===== config.mk =====
export PLATFORM = ihp-sg13g2
export DESIGN_NAME = mem_arbiter_flat
export DESIGN_NICKNAME = d
export VERILOG_FILES = /design/src/rtl/arb_pkg.sv /design/src/rtl/mem_arbiter_if.sv /design/src/rtl/rr_pick2.sv /design/src/rtl/mem_arbiter.sv /design/src/flat_wrapper.sv
export SDC_FILE = /design/constraint.sdc
export NUM_CORES = 1
export LEC_CHECK = 0
export ABC_AREA = 1
export ABC_CLOCK_PERIOD_IN_PS = 1500
export BUFFER_PORTS_ARGS = -buffer_cell sg13g2_buf_2
export CAP_MARGIN = 20
export CORE_MARGIN = 24
export CORE_UTILIZATION = 47
export DETAILED_ROUTE_END_ITERATION = 12
export PLACE_DENSITY = 0.75
export SLEW_MARGIN = 25
export SYNTH_ARGS = -nofsm -noshare
export SYNTH_HDL_FRONTEND = slang
export SYNTH_SLANG_ARGS = --single-unit
export TNS_END_PERCENT = 5

===== constraint.sdc =====
create_clock -name arb_clk -period 1.5 [get_ports arb_clk]
set_input_delay 0.3 -clock arb_clk [delete_from_list [all_inputs] [get_ports arb_clk]]
set_output_delay 0.3 -clock arb_clk [all_outputs]
set_load 0.02 [all_outputs]

===== src/rtl/arb_pkg.sv =====
// Shared types and defaults for the two-port byte-memory arbiter.
// Port-select encoding: 0 = fetch port, 1 = data port.
package arb_pkg;

   localparam int ADDR_W_DEF = 16;
   localparam int BYTE_W_DEF = 8;

   typedef logic port_sel_t;

   localparam port_sel_t PORT_F = 1'b0;
   localparam port_sel_t PORT_D = 1'b1;

   typedef enum logic [2:0] {
      IDLE,
      RD_LO,
      RD_HI,
      RD_CAP,
      WR_LO,
      WR_HI,
      DONE
   } arb_state_e;

endpackage


===== src/rtl/mem_arbiter_if.sv =====
// Bundle of the fetch port, data port and byte-memory signals around mem_arbiter.
// The arbiter uses the slave view; requesters and memory use the master view.
interface mem_arbiter_if
   import arb_pkg::*;
#(
   parameter int ADDR_W = ADDR_W_DEF,
   parameter int BYTE_W = BYTE_W_DEF
);

   logic                  arb_f_req;
   logic [ADDR_W-1:0]     arb_f_addr;
   logic                  arb_f_done;
   logic [2*BYTE_W-1:0]   arb_f_rdata;

   logic                  arb_d_req;
   logic                  arb_d_we;
   logic [ADDR_W-1:0]     arb_d_addr;
   logic [2*BYTE_W-1:0]   arb_d_wdata;
   logic                  arb_d_done;
   logic [2*BYTE_W-1:0]   arb_d_rdata;

   logic [ADDR_W-1:0]     arb_mem_addr;
   logic [BYTE_W-1:0]     arb_mem_wdata;
   logic                  arb_mem_rd_en;
   logic                  arb_mem_wr_en;
   logic [BYTE_W-1:0]     arb_mem_rdata;

   logic                  arb_busy;

   modport slave (
      input  arb_f_req, arb_f_addr,
      input  arb_d_req, arb_d_we, arb_d_addr, arb_d_wdata,
      input  arb_mem_rdata,
      output arb_f_done, arb_f_rdata,
      output arb_d_done, arb_d_rdata,
      output arb_mem_addr, arb_mem_wdata, arb_mem_rd_en, arb_mem_wr_en,
      output arb_busy
   );

   modport master (
      output arb_f_req, arb_f_addr,
      output arb_d_req, arb_d_we, arb_d_addr, arb_d_wdata,
      output arb_mem_rdata,
      input  arb_f_done, arb_f_rdata,
      input  arb_d_done, arb_d_rdata,
      input  arb_mem_addr, arb_mem_wdata, arb_mem_rd_en, arb_mem_wr_en,
      input  arb_busy
   );

endinterface


===== src/rtl/rr_pick2.sv =====
// Two-way round-robin pick: a lone requester wins, a tie goes to the port
// that was not served last.
module rr_pick2
   import arb_pkg::*;
(
   input  logic [1:0] req,
   input  port_sel_t  last,
   output port_sel_t  grant
);

   // Bit 0 of req is the fetch port, bit 1 the data port.
   always_comb begin
      grant = PORT_F;
      case (req)
         2'b01:   grant = PORT_F;
         2'b10:   grant = PORT_D;
         2'b11:   grant = (last == PORT_D) ? PORT_F : PORT_D;
         default: grant = PORT_F;
      endcase
   end

endmodule


===== src/rtl/mem_arbiter.sv =====
// Arbitrates a read-only fetch port and a read/write data port onto one
// byte-wide memory; every word transfer is two byte accesses at A and A+1.
module mem_arbiter
   import arb_pkg::*;
#(
   parameter int ADDR_W = ADDR_W_DEF,
   parameter int BYTE_W = BYTE_W_DEF
) (
   input logic          arb_clk,
   input logic          arb_rst_n,
   mem_arbiter_if.slave bus
);

   arb_state_e          state;
   arb_state_e          nxt_state;
   port_sel_t           sel_q;
   port_sel_t           last_q;
   port_sel_t           grant;
   logic [1:0]          req_vec;
   logic                any_req;
   logic [ADDR_W-1:0]   addr_q;
   logic [ADDR_W-1:0]   win_addr;
   logic [ADDR_W-1:0]   nxt_addr;
   logic                win_we;
   logic [BYTE_W-1:0]   wdata_hi_q;
   logic [BYTE_W-1:0]   lo_q;
   logic [BYTE_W-1:0]   nxt_wdata;

   assign req_vec  = {bus.arb_d_req, bus.arb_f_req};
   assign any_req  = |req_vec;
   assign win_addr = (grant == PORT_D) ? bus.arb_d_addr : bus.arb_f_addr;
   assign win_we   = (grant == PORT_D) && bus.arb_d_we;

   rr_pick2 u_pick (
      .req   (req_vec),
      .last  (last_q),
      .grant (grant)
   );

   // Next state plus the memory-side values that state will drive; the
   // address for the high byte wraps naturally at ADDR_W bits.
   always_comb begin
      nxt_state = state;
      nxt_addr  = '0;
      nxt_wdata = '0;
      case (state)
         IDLE:    if (any_req) nxt_state = win_we ? WR_LO : RD_LO;
         RD_LO:   nxt_state = RD_HI;
         RD_HI:   nxt_state = RD_CAP;
         RD_CAP:  nxt_state = DONE;
         WR_LO:   nxt_state = WR_HI;
         WR_HI:   nxt_state = DONE;
         DONE:    nxt_state = IDLE;
         default: nxt_state = IDLE;
      endcase
      case (nxt_state)
         RD_LO: nxt_addr = win_addr;
         WR_LO: begin
            nxt_addr  = win_addr;
            nxt_wdata = bus.arb_d_wdata[BYTE_W-1:0];
         end
         RD_HI: nxt_addr = addr_q + ADDR_W'(1);
         WR_HI: begin
            nxt_addr  = addr_q + ADDR_W'(1);
            nxt_wdata = wdata_hi_q;
         end
         default: ;
      endcase
   end

   // All outputs are registered from the next state, so each one is a pure
   // function of the current state and the transfer latched at grant.
   always_ff @(posedge arb_clk or negedge arb_rst_n) begin
      if (!arb_rst_n) begin
         state             <= IDLE;
         sel_q             <= PORT_F;
         last_q            <= PORT_D;
         addr_q            <= '0;
         wdata_hi_q        <= '0;
         lo_q              <= '0;
         bus.arb_mem_addr  <= '0;
         bus.arb_mem_wdata <= '0;
         bus.arb_mem_rd_en <= 1'b0;
         bus.arb_mem_wr_en <= 1'b0;
         bus.arb_busy      <= 1'b0;
         bus.arb_f_done    <= 1'b0;
         bus.arb_d_done    <= 1'b0;
         bus.arb_f_rdata   <= '0;
         bus.arb_d_rdata   <= '0;
      end else begin
         state             <= nxt_state;
         bus.arb_mem_addr  <= nxt_addr;
         bus.arb_mem_wdata <= nxt_wdata;
         bus.arb_mem_rd_en <= (nxt_state == RD_LO) || (nxt_state == RD_HI);
         bus.arb_mem_wr_en <= (nxt_state == WR_LO) || (nxt_state == WR_HI);
         bus.arb_busy      <= (nxt_state != IDLE);
         bus.arb_f_done    <= (nxt_state == DONE) && (sel_q == PORT_F);
         bus.arb_d_done    <= (nxt_state == DONE) && (sel_q == PORT_D);

         if ((state == IDLE) && any_req) begin
            sel_q      <= grant;
            last_q     <= grant;
            addr_q     <= win_addr;
            wdata_hi_q <= bus.arb_d_wdata[2*BYTE_W-1:BYTE_W];
         end

         if (state == RD_HI) lo_q <= bus.arb_mem_rdata;

         if (state == RD_CAP) begin
            if (sel_q == PORT_F) bus.arb_f_rdata <= {bus.arb_mem_rdata, lo_q};
            else                 bus.arb_d_rdata <= {bus.arb_mem_rdata, lo_q};
         end
      end
   end

endmodule


===== src/flat_wrapper.sv =====
// flat-port wrapper written by rule: the top's interface ports become plain ports
module mem_arbiter_flat import arb_pkg::*;
#(
   parameter int ADDR_W = ADDR_W_DEF,
   parameter int BYTE_W = BYTE_W_DEF
)
  (arb_clk, arb_rst_n, bus_arb_f_req, bus_arb_f_addr, bus_arb_d_req, bus_arb_d_we, bus_arb_d_addr, bus_arb_d_wdata, bus_arb_mem_rdata, bus_arb_f_done, bus_arb_f_rdata, bus_arb_d_done, bus_arb_d_rdata, bus_arb_mem_addr, bus_arb_mem_wdata, bus_arb_mem_rd_en, bus_arb_mem_wr_en, bus_arb_busy);
  mem_arbiter_if #(.ADDR_W(ADDR_W), .BYTE_W(BYTE_W)) bus_i ();
  input logic arb_clk;
  input logic arb_rst_n;
  input wire logic [$bits(bus_i.arb_f_req)-1:0] bus_arb_f_req;
  input wire logic [$bits(bus_i.arb_f_addr)-1:0] bus_arb_f_addr;
  input wire logic [$bits(bus_i.arb_d_req)-1:0] bus_arb_d_req;
  input wire logic [$bits(bus_i.arb_d_we)-1:0] bus_arb_d_we;
  input wire logic [$bits(bus_i.arb_d_addr)-1:0] bus_arb_d_addr;
  input wire logic [$bits(bus_i.arb_d_wdata)-1:0] bus_arb_d_wdata;
  input wire logic [$bits(bus_i.arb_mem_rdata)-1:0] bus_arb_mem_rdata;
  output wire logic [$bits(bus_i.arb_f_done)-1:0] bus_arb_f_done;
  output wire logic [$bits(bus_i.arb_f_rdata)-1:0] bus_arb_f_rdata;
  output wire logic [$bits(bus_i.arb_d_done)-1:0] bus_arb_d_done;
  output wire logic [$bits(bus_i.arb_d_rdata)-1:0] bus_arb_d_rdata;
  output wire logic [$bits(bus_i.arb_mem_addr)-1:0] bus_arb_mem_addr;
  output wire logic [$bits(bus_i.arb_mem_wdata)-1:0] bus_arb_mem_wdata;
  output wire logic [$bits(bus_i.arb_mem_rd_en)-1:0] bus_arb_mem_rd_en;
  output wire logic [$bits(bus_i.arb_mem_wr_en)-1:0] bus_arb_mem_wr_en;
  output wire logic [$bits(bus_i.arb_busy)-1:0] bus_arb_busy;
  assign bus_i.arb_f_req = bus_arb_f_req;
  assign bus_i.arb_f_addr = bus_arb_f_addr;
  assign bus_i.arb_d_req = bus_arb_d_req;
  assign bus_i.arb_d_we = bus_arb_d_we;
  assign bus_i.arb_d_addr = bus_arb_d_addr;
  assign bus_i.arb_d_wdata = bus_arb_d_wdata;
  assign bus_i.arb_mem_rdata = bus_arb_mem_rdata;
  assign bus_arb_f_done = bus_i.arb_f_done;
  assign bus_arb_f_rdata = bus_i.arb_f_rdata;
  assign bus_arb_d_done = bus_i.arb_d_done;
  assign bus_arb_d_rdata = bus_i.arb_d_rdata;
  assign bus_arb_mem_addr = bus_i.arb_mem_addr;
  assign bus_arb_mem_wdata = bus_i.arb_mem_wdata;
  assign bus_arb_mem_rd_en = bus_i.arb_mem_rd_en;
  assign bus_arb_mem_wr_en = bus_i.arb_mem_wr_en;
  assign bus_arb_busy = bus_i.arb_busy;
  mem_arbiter #(.ADDR_W(ADDR_W), .BYTE_W(BYTE_W)) u_core (.arb_clk(arb_clk), .arb_rst_n(arb_rst_n), .bus(bus_i));
endmodule

==> flow_metrics.py, run 1 <==
metrics = {
    "grt": {
        "grt_pass1_wl_um": 22700,
        "grt_max_degree": 17,
        "grt_pass1_vias": 3513,
        "grt_usage_pct": 6.95,
        "gr-total-overflow": 0,
        "antenna_found_initial": 0,
    },
    "logic_synthesis": {
        "seq_area_frac_synth_pct": 66.7,
        "ys_seq_elements": 98,
        "synth_cell_types": 17,
        "yosysWarnings": 1,
        "syn_avg_cell_area_um2": 18.0,
        "yosys.area.top_type": "dfrbpq_1",
        "yosys.area.top_type_share_pct": 66.7,
        "syn_inst": 401,
        "synthTopCellsByArea": "dfrbpq_1, o21ai_1, nand2_1",
        "synth_nets": 462,
        "netlist_area_um2": 7200,
    },
    "timing": {
        "finalMaxSlewViolations": 0,
        "fin_crit_sh_pct": 92.9,
        "tightest_slew_ns": 0.224,
        "fmax_mhz": 718,
        "setup_viol": 0,
        "hold_viol": 0,
        "skew_ns": 0.00360,
        "drv_fanout": 1,
        "rsz0062_at_grt": "true",
        "period_needed_ns": 1.39,
        "max-slew-margin-rel_pct": 91.1,
    },
    "cts": {
        "cts.clk_slew.worst_paths_ns": 0.04,
        "htree_levels": 4,
        "clkLatencyLatePin_ns": 0.34,
        "cts_buffers": 17,
        "clkSinkCount": 98,
        "clockBufferDepth": 2,
        "cts_tree": "built",
        "cts_root_buf": "buf_4",
        "postCtsHoldBufs": 0,
    },
    "route": {
        "routed-via-count": 3220,
        "initialDrtViolationCount": 117,
        "dr.max_layer_used": "Metal4",
        "routed-wl-metal3_um": 7500,
        "wl_metal4_um": 191,
        "routed_wl_um": 14800,
        "wl_metal2_um": 7130,
        "vias_per_cell": 5.47,
        "drc_errors": 0,
        "avgRoutedWirePerCell_um": 25.2,
        "firstDrtPassIters": 4,
        "ant_nets": 0,
    },
    "worst_setup_path": {
        "critPathLaunchType": "register",
        "worst-setup-path-type": "register to register",
        "critPathMaxFanout": 4,
        "required_ns": 1.71,
        "arrival_ns": 1.61,
        "crit_path_end_kind": "register",
    },
    "power_and_ir_drop": {
        "power.static_leakage_nw": 422,
        "power.total_w": 0.00932,
        "ir_drop_uv": 14400,
        "cellPowerDensity_nw_per_um2": 1030,
    },
    "placement": {
        "port_buffers": 121,
        "place.gp.congestion": 0.557,
        "place_area_um2": 8550,
        "dp_hpwl_um": 12000,
    },
    "finish": {
        "area_delta_synth_final_pct": 25.5,
        "design_area_um2": 9040,
        "mostFrequentLayoutCell": "buf_2",
        "num_antenna_cells": 0,
        "layout_common_cells": "buf_2, dfrbpq_1, nand2_1",
        "nNetsFinal": 638,
        "nFillCells": 785,
        "drive_above_1_share_pct": 25.1,
    },
    "die": {
        "dieWidth_um": 172,
        "start_util_pct": 48.3,
        "core_um2": 14900,
        "taps": 0,
        "fp.dieH_um": 172,
        "num_rows": 32,
        "die_area_um2": 29500,
        "num_io_pins": 122,
    },
    "flow_run": {
        "maxCapViolations": 0,
    },
    "hold_path": {
        "hold_path_class": "input port to register",
    },
    "outcome": {
        "status": "complete, but fails checks",
        "violations": "max-fanout violations",
    },
}
## critical path: stages (launching register included)
cell      delay [ns]
dfrbpq_1        0.19
nand2_2         0.09
nor3_2          0.09
nand4_1         0.15
nor3_2          0.15
nand4_1         0.14
buf_2           0.11
buf_1           0.08
nor2_1          0.05
inv_1           0.06
nand2_1         0.04
nand3_1         0.06
nand2_1         0.05
## kinds of logic after synthesis
kind of cell | count (synthesis) | share of synthesized area (%)
DFF | 98 | 66.7
and+or+nand+nor | 129 | 14.2
buffers and inverters | 74 | 6.02
xor gates and xnor gates | 1 | 0.202
AOI/OAI and AO/OA | 99 | 12.9
## cells in the mapped netlist
cell type and number:
inv_2 1, nand2b_1 2, nand2_2 2, a21oi_1 3, inv_1 57, nor3_2 3
o21ai_1 79, buf_1 16, or3_1 1, dfrbpq_1 98, xnor2_1 1, nand2_1 88
a22oi_1 17, nand3_1 20, nor2b_1 1, nor2_1 10, nand4_1 2
## registers in the layout (all words and copies together) (netlist names)
name / cells
u_core.bus.arb_f_rdata: 16
u_core.sel_q: 1
u_core.state: 3
u_core.bus.arb_mem_rd_en: 1
u_core.wdata_hi_q: 8
u_core.last_q: 1
u_core.bus.arb_mem_wdata: 8
u_core.bus.arb_busy: 1
u_core.bus.arb_d_rdata: 16
u_core.bus.arb_d_done: 1
u_core.addr_q: 16
u_core.bus.arb_f_done: 1
u_core.lo_q: 8
u_core.bus.arb_mem_wr_en: 1
u_core.bus.arb_mem_addr: 16
## routing by layer
| layer | GRT usage [%] | vias up |
|---|---|---|
| Metal2 | 15.7 | 1434 |
| Metal4 | 0.0617 | 0 |
| Metal3 | 12.4 | 36 |
| Metal1 | - | 1750 |
| Metal5 | 0 | - |
## through the flow
stage                     setup WS (ns)  std cells  TNS, ns  util (%)  hold slack, ns
final                             0.106        589        0      60.6           0.122
after global routing            -0.0141        589  -0.0162      60.6          0.0957
after CTS                        0.0641        587        0      60.4           0.102
after detailed placement         0.0776        556        0      57.3           0.268
after global placement            0.124        556        0      57.3           0.262
after floorplan                   0.165        401        0         -           0.246
## report_power, final
part           internal (W)  switching, W
clock network      0.000833      0.000646
logic              0.000880       0.00151
registers           0.00512      0.000320
## worst paths after layout
kind,slack [ns],cells after the start,end,startpoint
worst max-delay path,0.11,12,u_core.bus.arb_mem_addr[13]$_DFF_PN0_,u_core.addr_q[1]$_DFFE_PN0P_
worst min-delay path,0.12,3,u_core.wdata_hi_q[3]$_DFFE_PN0P_,bus_arb_d_wdata[11]
worst max register to register,0.11,12,u_core.bus.arb_mem_addr[13]$_DFF_PN0_,u_core.addr_q[1]$_DFFE_PN0P_
worst min register to register,0.27,1,u_core.bus.arb_f_done$_DFF_PN0_,u_core.sel_q$_DFFE_PN0P_
max in group asynchronous,0.77,3,u_core.bus.arb_f_rdata[5]$_DFFE_PN0P_,arb_rst_n
min in group asynchronous,0.35,2,u_core.wdata_hi_q[1]$_DFFE_PN0P_,arb_rst_n
## timing repair
| item | in CTS | in global routing |
|---|---|---|
| resized for setup | 0 | 2 |
| setup buffers | 0 | 2 |
| endpoints found under the setup margin | 0 | 17 |
## final cells by class
| cell class | count | area (µm²) | share of cell area [%] |
|---|---|---|---|
| timing repair buffer | 173 | 1480 | 16.4 |
| multi-input combinational | 229 | 1970 | 21.8 |
| inverter | 58 | 318 | 3.51 |
| sequential | 98 | 4800 | 53.1 |
| clock inverter | 14 | 76.2 | 0.843 |
| clock buffer | 17 | 392 | 4.34 |
Note: power is estimated with default switching activity, not from simulation.
==> inputs of run 2 (changes only) <==
--- a/config.mk
+++ b/config.mk
@@ -11,6 +11,7 @@
 export CAP_MARGIN = 20
 export CORE_MARGIN = 24
 export CORE_UTILIZATION = 47
+export CTS_BUF_LIST = sg13g2_buf_16
 export DETAILED_ROUTE_END_ITERATION = 12
 export PLACE_DENSITY = 0.75
 export SLEW_MARGIN = 25
==> run 2 against run 1 <==
  * The run still ends with max-fanout violations unresolved
  * Die area did not move
  * Sequential cell count is the same
  * Design area up 4.2%
  * Clock power up 65%
  * Combinational power about the same
  * Clock skew up 0.019 ns
==> flow_metrics.py, run 2 (same netlist as run 1, synthesis figures left out) <==
metrics = {
    "timing": {
        "period_needed_ns": 1.45,
        "setup_viol": 0,
        "drv_fanout": 1,
        "hold_viol": 0,
        "finalMaxSlewViolations": 0,
        "max-slew-margin-rel_pct": 91.1,
        "fin_crit_sh_pct": 96.5,
        "rsz0062_at_grt": "true",
        "fmax_mhz": 691,
        "skew_ns": 0.0228,
        "tightest_slew_ns": 0.224,
        "whs_ns": 0.240,
        "setup_tns_ns": 0,
    },
    "worst_setup_path": {
        "critPathMaxFanout": 4,
        "crit_path_cell_trace": "nand2_2 -> nor3_2 -> nand4_1 -> nor3_2 -> nand4_1 -> buf_4 -> nor3_2 -> inv_1 -> nand2_1 -> nand3_1 -> nand2_1",
        "crit_family": "simple AND/OR/NAND/NOR gates",
        "crit_path_end_kind": "register",
        "cp_num_buf_inv": 2,
        "cp_common_cell": "nor3_2",
        "max_stage_delay_ns": 0.20,
        "worst-setup-path-type": "register to register",
        "slowest_stage": "dfrbpq_1",
        "required_ns": 1.58,
        "arrival_ns": 1.53,
        "critPathLaunchType": "register",
    },
    "die": {
        "num_io_pins": 122,
        "core_um2": 14900,
        "fp.dieH_um": 172,
        "die_area_um2": 29500,
        "num_rows": 32,
        "taps": 0,
        "start_util_pct": 48.3,
        "dieWidth_um": 172,
    },
    "cts": {
        "htree_levels": 4,
        "postCtsHoldBufs": 0,
        "cts_buffers": 17,
        "clockBufferDepth": 2,
        "clkSinkCount": 98,
        "cts_tree": "built",
        "cts.clk_slew.worst_paths_ns": 0.03,
        "clkLatencyLatePin_ns": 0.22,
        "cts_root_buf": "buf_16",
    },
    "flow_run": {
        "maxCapViolations": 0,
    },
    "finish": {
        "num_antenna_cells": 0,
        "mostFrequentLayoutCell": "buf_2",
        "nNetsFinal": 637,
        "drive_above_1_share_pct": 25.0,
        "design_area_um2": 9410,
        "layout_common_cells": "buf_2, dfrbpq_1, nand2_1",
        "area_delta_synth_final_pct": 30.7,
    },
    "grt": {
        "grt_max_degree": 17,
        "gr-total-overflow": 0,
        "grt_pass1_wl_um": 22900,
        "grt_usage_pct": 7.00,
        "antenna_found_initial": 0,
        "grt_pass1_vias": 3500,
    },
    "outcome": {
        "violations": "max-fanout violations",
        "status": "complete, but fails checks",
    },
    "power_and_ir_drop": {
        "ir_drop_uv": 24300,
        "power.static_leakage_nw": 411,
        "cellPowerDensity_nw_per_um2": 1090,
    },
    "route": {
        "routed-wl-metal3_um": 7520,
        "vias_per_cell": 5.51,
        "wl_metal4_um": 159,
        "routed_wl_um": 15000,
        "dr.max_layer_used": "Metal4",
        "drc_errors": 0,
        "avgRoutedWirePerCell_um": 25.6,
        "ant_nets": 0,
        "routed-via-count": 3238,
        "firstDrtPassIters": 4,
        "initialDrtViolationCount": 152,
        "wl_metal2_um": 7370,
    },
    "placement": {
        "dp_hpwl_um": 12000,
        "port_buffers": 121,
        "place.gp.congestion": 0.557,
        "place_area_um2": 8550,
    },
    "hold_path": {
        "hold_path_class": "input port to register",
    },
}
## run 2: cell count changes in the layout (fill, tap and decap cells not counted)
cell,delta
dfrbpq_1,+1
dfrbpq_2,-1
buf_1,-1
buf_8,-16
buf_16,+17
buf_2,-1
## run 2: worst paths after layout
path	start	endpoint	slack [ns]	cells past startpoint
min reg2reg	u_core.sel_q$_DFFE_PN0P_	u_core.bus.arb_f_done$_DFF_PN0_	0.27	1
min in group asynchronous	arb_rst_n	u_core.wdata_hi_q[1]$_DFFE_PN0P_	0.46	2
max reg2reg	u_core.addr_q[0]$_DFFE_PN0P_	u_core.bus.arb_mem_addr[14]$_DFF_PN0_	0.05	11
max	u_core.addr_q[0]$_DFFE_PN0P_	u_core.bus.arb_mem_addr[14]$_DFF_PN0_	0.05	11
min	bus_arb_d_wdata[11]	u_core.wdata_hi_q[3]$_DFFE_PN0P_	0.24	3
max in group asynchronous	arb_rst_n	u_core.lo_q[5]$_DFFE_PN0P_	0.65	3
## run 2: layout make-up
type / instances / area (µm²)
clock inverter: 14 / 76.2
fill: 758 / 5510
multi-input combinational: 229 / 1970
clock buffer: 17 / 771
inverter: 58 / 318
timing repair buffer: 172 / 1480
sequential: 98 / 4800
## run 2: through the flow
stage | setup WS (ns) | total power [W] | util (%) | instances
3_5_place_dp | 0.0776 | 0.00791 | 57.3 | 556
3_3_place_gp | 0.124 | 0.00782 | 57.3 | 556
5_1_grt | -0.0729 | 0.0108 | 63.1 | 588
4_1_cts | 0.0605 | 0.0104 | 63.0 | 587
2_1_floorplan | 0.165 | 0.00686 | - | 401
6_report | 0.0529 | 0.0103 | 63.1 | 588
## run 2: per-layer routing
layer	track usage [%]	vias up
Metal5	0	-
Metal4	0.0617	0
Metal3	12.4	48
Metal2	15.9	1441
Metal1	-	1749
## run 2: tightest hold or removal path: stages
cell and delay, ns:
buf_2 0.06, nand2_1 0.04, o21ai_1 0.04
## run 2: repair_timing
action | CTS | global route
resized for setup | 0 | 1
setup buffers | 0 | 1
endpoints found under the setup margin | 0 | 27
hold endpoints to repair | 0 | 0
## run 2: where the power goes
group          switching (W)  internal, W
registers           0.000319      0.00513
clock network       0.000775      0.00166
logic                0.00153     0.000881
==> inputs of run 3 (changes only) <==
--- a/config.mk
+++ b/config.mk
@@ -5,7 +5,7 @@
 export SDC_FILE = /design/constraint.sdc
 export NUM_CORES = 1
 export LEC_CHECK = 0
-export ABC_AREA = 1
+export ABC_AREA = 0
 export ABC_CLOCK_PERIOD_IN_PS = 1500
 export BUFFER_PORTS_ARGS = -buffer_cell sg13g2_buf_2
 export CAP_MARGIN = 20
@@ -13,7 +13,7 @@
 export CORE_UTILIZATION = 47
 export CTS_BUF_LIST = sg13g2_buf_16
 export DETAILED_ROUTE_END_ITERATION = 12
-export PLACE_DENSITY = 0.75
+export PLACE_DENSITY = 0.74
 export SLEW_MARGIN = 25
 export SYNTH_ARGS = -nofsm -noshare
 export SYNTH_HDL_FRONTEND = slang
==> run 3 against run 2 <==
  * Utilization shrank 0.56 points
  * Synthesized area increased by 2.7%
  * Largest power group unchanged
  * Total power rose by 3.6%
  * Register-to-register slack improved by 0.12 ns
  * Die area grew 2.0%
  * Critical path depth decreased by 6
  * Critical path type unchanged
  * The flow still finishes with violations (max-fanout violations)
  * Synthesized cell count decreased by 19%
  * Highest routed layer unchanged
==> flow_metrics.py, run 3 <==
metrics = {
    "route": {
        "ant_nets": 0,
        "routed-via-count": 2981,
        "drc_errors": 0,
        "routed_wl_um": 15000,
        "avgRoutedWirePerCell_um": 29.8,
        "initialDrtViolationCount": 135,
        "vias_per_cell": 5.93,
        "firstDrtPassIters": 4,
    },
    "placement": {
        "port_buffers": 121,
        "place_area_um2": 8630,
        "place.gp.congestion": 0.574,
        "dp_hpwl_um": 12000,
    },
    "finish": {
        "num_antenna_cells": 0,
        "layout_common_cells": "buf_2, dfrbpq_1, mux2_1",
        "drive_above_1_share_pct": 30.0,
        "design_area_um2": 9480,
        "nNetsFinal": 552,
        "nFillCells": 732,
        "mostFrequentLayoutCell": "buf_2",
        "multiInputGateArea_um2": 2240,
        "seq_area_um2": 4800,
        "area_delta_synth_final_pct": 28.1,
    },
    "logic_synthesis": {
        "synth_commonest_cells": "dfrbpq_1, mux2_1, o21ai_1",
        "synth_cell_types": 26,
        "synth_compound_area_share_pct": 7.86,
        "synth_comb_area_leader": "multiplexers",
        "syn_avg_cell_area_um2": 22.8,
        "synth_nets": 386,
        "ys.flop_type": "dfrbpq_1",
        "synth-xor-area-share_pct": 3.14,
        "seq_area_frac_synth_pct": 64.9,
        "syn_inst": 325,
        "yosysMostFrequentCell": "dfrbpq_1",
        "yosys.area.top_type_share_pct": 64.9,
        "synthTopCellsByArea": "dfrbpq_1, mux2_1, o21ai_1",
        "ys_seq_elements": 98,
        "yosysWarnings": 1,
        "netlist_area_um2": 7400,
        "synth_mux_area_share_pct": 11.8,
        "synthSimpleGateAreaFrac_pct": 7.50,
        "yosys.area.top_type": "dfrbpq_1",
    },
    "cts": {
        "clockBufferDepth": 2,
        "postCtsHoldBufs": 0,
        "clkLatencyLatePin_ns": 0.21,
        "clkSinkCount": 98,
        "cts.clk_slew.worst_paths_ns": 0.03,
        "cts_resized": 0,
        "htree_levels": 4,
        "cts_tree": "built",
        "postCtsSetupBuffers": 0,
        "cts_buffers": 17,
        "cts_root_buf": "buf_16",
    },
    "timing": {
        "max-slew-margin-rel_pct": 82.9,
        "hold_viol": 0,
        "period_needed_ns": 1.32,
        "skew_ns": 0.00712,
        "finalMaxSlewViolations": 0,
        "fin_crit_sh_pct": 88.2,
        "setup_viol": 0,
        "rsz0062_at_grt": "false",
        "tightest_slew_ns": 0.429,
        "setup_tns_ns": 0,
        "drv_fanout": 1,
        "fmax_mhz": 756,
    },
    "grt": {
        "grt_pass1_vias": 3246,
        "antenna_found_initial": 0,
        "grt_usage_pct": 6.81,
        "grt_max_degree": 17,
        "gr-total-overflow": 0,
        "grt_pass1_wl_um": 22900,
    },
    "worst_setup_path": {
        "cp_common_cell": "buf_2",
        "cp_num_buf_inv": 3,
        "max_stage_delay_ns": 0.38,
        "arrival_ns": 1.41,
        "r2r-start": "u_core.state[2]$_DFF_PN0_",
        "slowest_stage": "nor4_1",
        "reg2reg_depth": 5,
        "critPathMaxFanout": 8,
        "required_ns": 1.59,
        "r2r_slack_ns": 0.18,
        "critPathLaunchType": "register",
        "crit_path_end_kind": "register",
        "crit_path_cell_trace": "buf_2 -> nor4_1 -> buf_2 -> buf_8 -> o21ai_1",
        "r2r_end": "u_core.addr_q[10]$_DFFE_PN0P_",
        "cp_num_cells": 5,
        "worst-setup-path-type": "register to register",
        "crit_family": "buffers and inverters",
    },
    "hold_path": {
        "min_to": "u_core.bus.arb_mem_wdata[7]$_DFF_PN0_",
        "hold_depth": 3,
        "hold_path_class": "input port to register",
        "min_from": "bus_arb_d_wdata[7]",
    },
    "power_and_ir_drop": {
        "ir_drop_uv": 15300,
        "power.switching_w": 0.00256,
        "clkPwrFrac_pct": 22.8,
        "netSwitchingFraction_pct": 24.0,
        "pwr-share-seq_pct": 52.9,
        "combPwrFrac_pct": 24.3,
        "intPower_w": 0.00811,
        "power.static_leakage_nw": 429,
        "cellPowerDensity_nw_per_um2": 1130,
    },
    "flow_run": {
        "maxCapViolations": 0,
    },
    "die": {
        "fp.dieH_um": 173,
        "core_um2": 15200,
        "num_rows": 32,
        "die_area_um2": 30100,
        "num_io_pins": 122,
        "start_util_pct": 48.8,
        "taps": 0,
        "dieWidth_um": 173,
    },
    "outcome": {
        "status": "complete, but fails checks",
        "violations": "max-fanout violations",
    },
}
-- run 3: cell types whose count changed after synthesis, moves of 6 or more --
cell,previous run,this run
nand2_1,88,10
mux2_1,0,48
o21ai_1,79,41
inv_1,57,24
xnor2_1,1,15
buf_1,16,6
buf_2,0,6
nand3_1,20,14
nor4_1,0,6
-- run 3: how the worst max path moves through the flow --
stage,startpoint,end,slack (ns)
floorplan,u_core.state[0]$_DFF_PN0_,u_core.bus.arb_f_rdata[10]$_DFFE_PN0P_,0.47
global placement,u_core.state[2]$_DFF_PN0_,u_core.bus.arb_mem_addr[2]$_DFF_PN0_,0.27
detailed placement,u_core.state[2]$_DFF_PN0_,u_core.bus.arb_mem_addr[10]$_DFF_PN0_,0.20
CTS,u_core.state[2]$_DFF_PN0_,u_core.bus.arb_mem_addr[10]$_DFF_PN0_,0.19
global route,u_core.state[2]$_DFF_PN0_,u_core.addr_q[4]$_DFFE_PN0P_,0.05
finish,u_core.state[2]$_DFF_PN0_,u_core.addr_q[10]$_DFFE_PN0P_,0.18
-- run 3: power groups by stage --
stage | logic (W) | clock network, W | registers, W
2_1_floorplan | 0.00134 | 0 | 0.00594
3_3_place_gp | 0.00258 | 0 | 0.00565
3_5_place_dp | 0.00263 | 0 | 0.00568
4_1_cts | 0.00265 | 0.00247 | 0.00566
5_1_grt | 0.00285 | 0.00257 | 0.00575
6_report | 0.00260 | 0.00243 | 0.00564
-- run 3: routing by layer --
layer   track usage, %  routed length [µm]  vias to the layer above  share of wire [%]
Metal5               0                   0                        -                  0
Metal4               0                 161                        0                1.1
Metal3            11.3                6930                       42                 46
Metal2            16.5                7920                     1378                 53
Metal1               -                   -                     1561                  -
-- run 3: layout make-up --
class,count,share of cell area [%]
Inverter,24,1.38
Timing Repair Buffer,166,15.4
Clock inverter,14,0.804
Multi-Input combinational cell,184,23.6
Clock buffer,17,8.14
Sequential cell,98,50.7
-- run 3: logic make-up after synthesis --
group | Yosys count
buffers and inverters | 43
DFF | 98
AOI/OAI and AO/OA | 60
muxes | 48
and+or+nand+nor | 60
xor gates and xnor gates | 16
-- run 3: per-stage QoR --
stage               power (W)  worst slack [ns]  std cells  hold slack, ns  util (%)
finish                 0.0107             0.177        503           0.263      62.5
global route           0.0112            0.0481        503           0.234      62.5
CTS                    0.0108             0.191        503           0.240      62.5
detailed placement    0.00830             0.205        472           0.289      56.9
global placement      0.00822             0.274        472           0.286      56.9
floorplan             0.00728             0.471        325           0.272         -
-- run 3: worst reg2reg max path, stage delays in order, from the launching register on --
cell and delay (ns):
dfrbpq_1 0.23, buf_2 0.15, nor4_1 0.38, buf_2 0.26
buf_8 0.12, o21ai_1 0.06
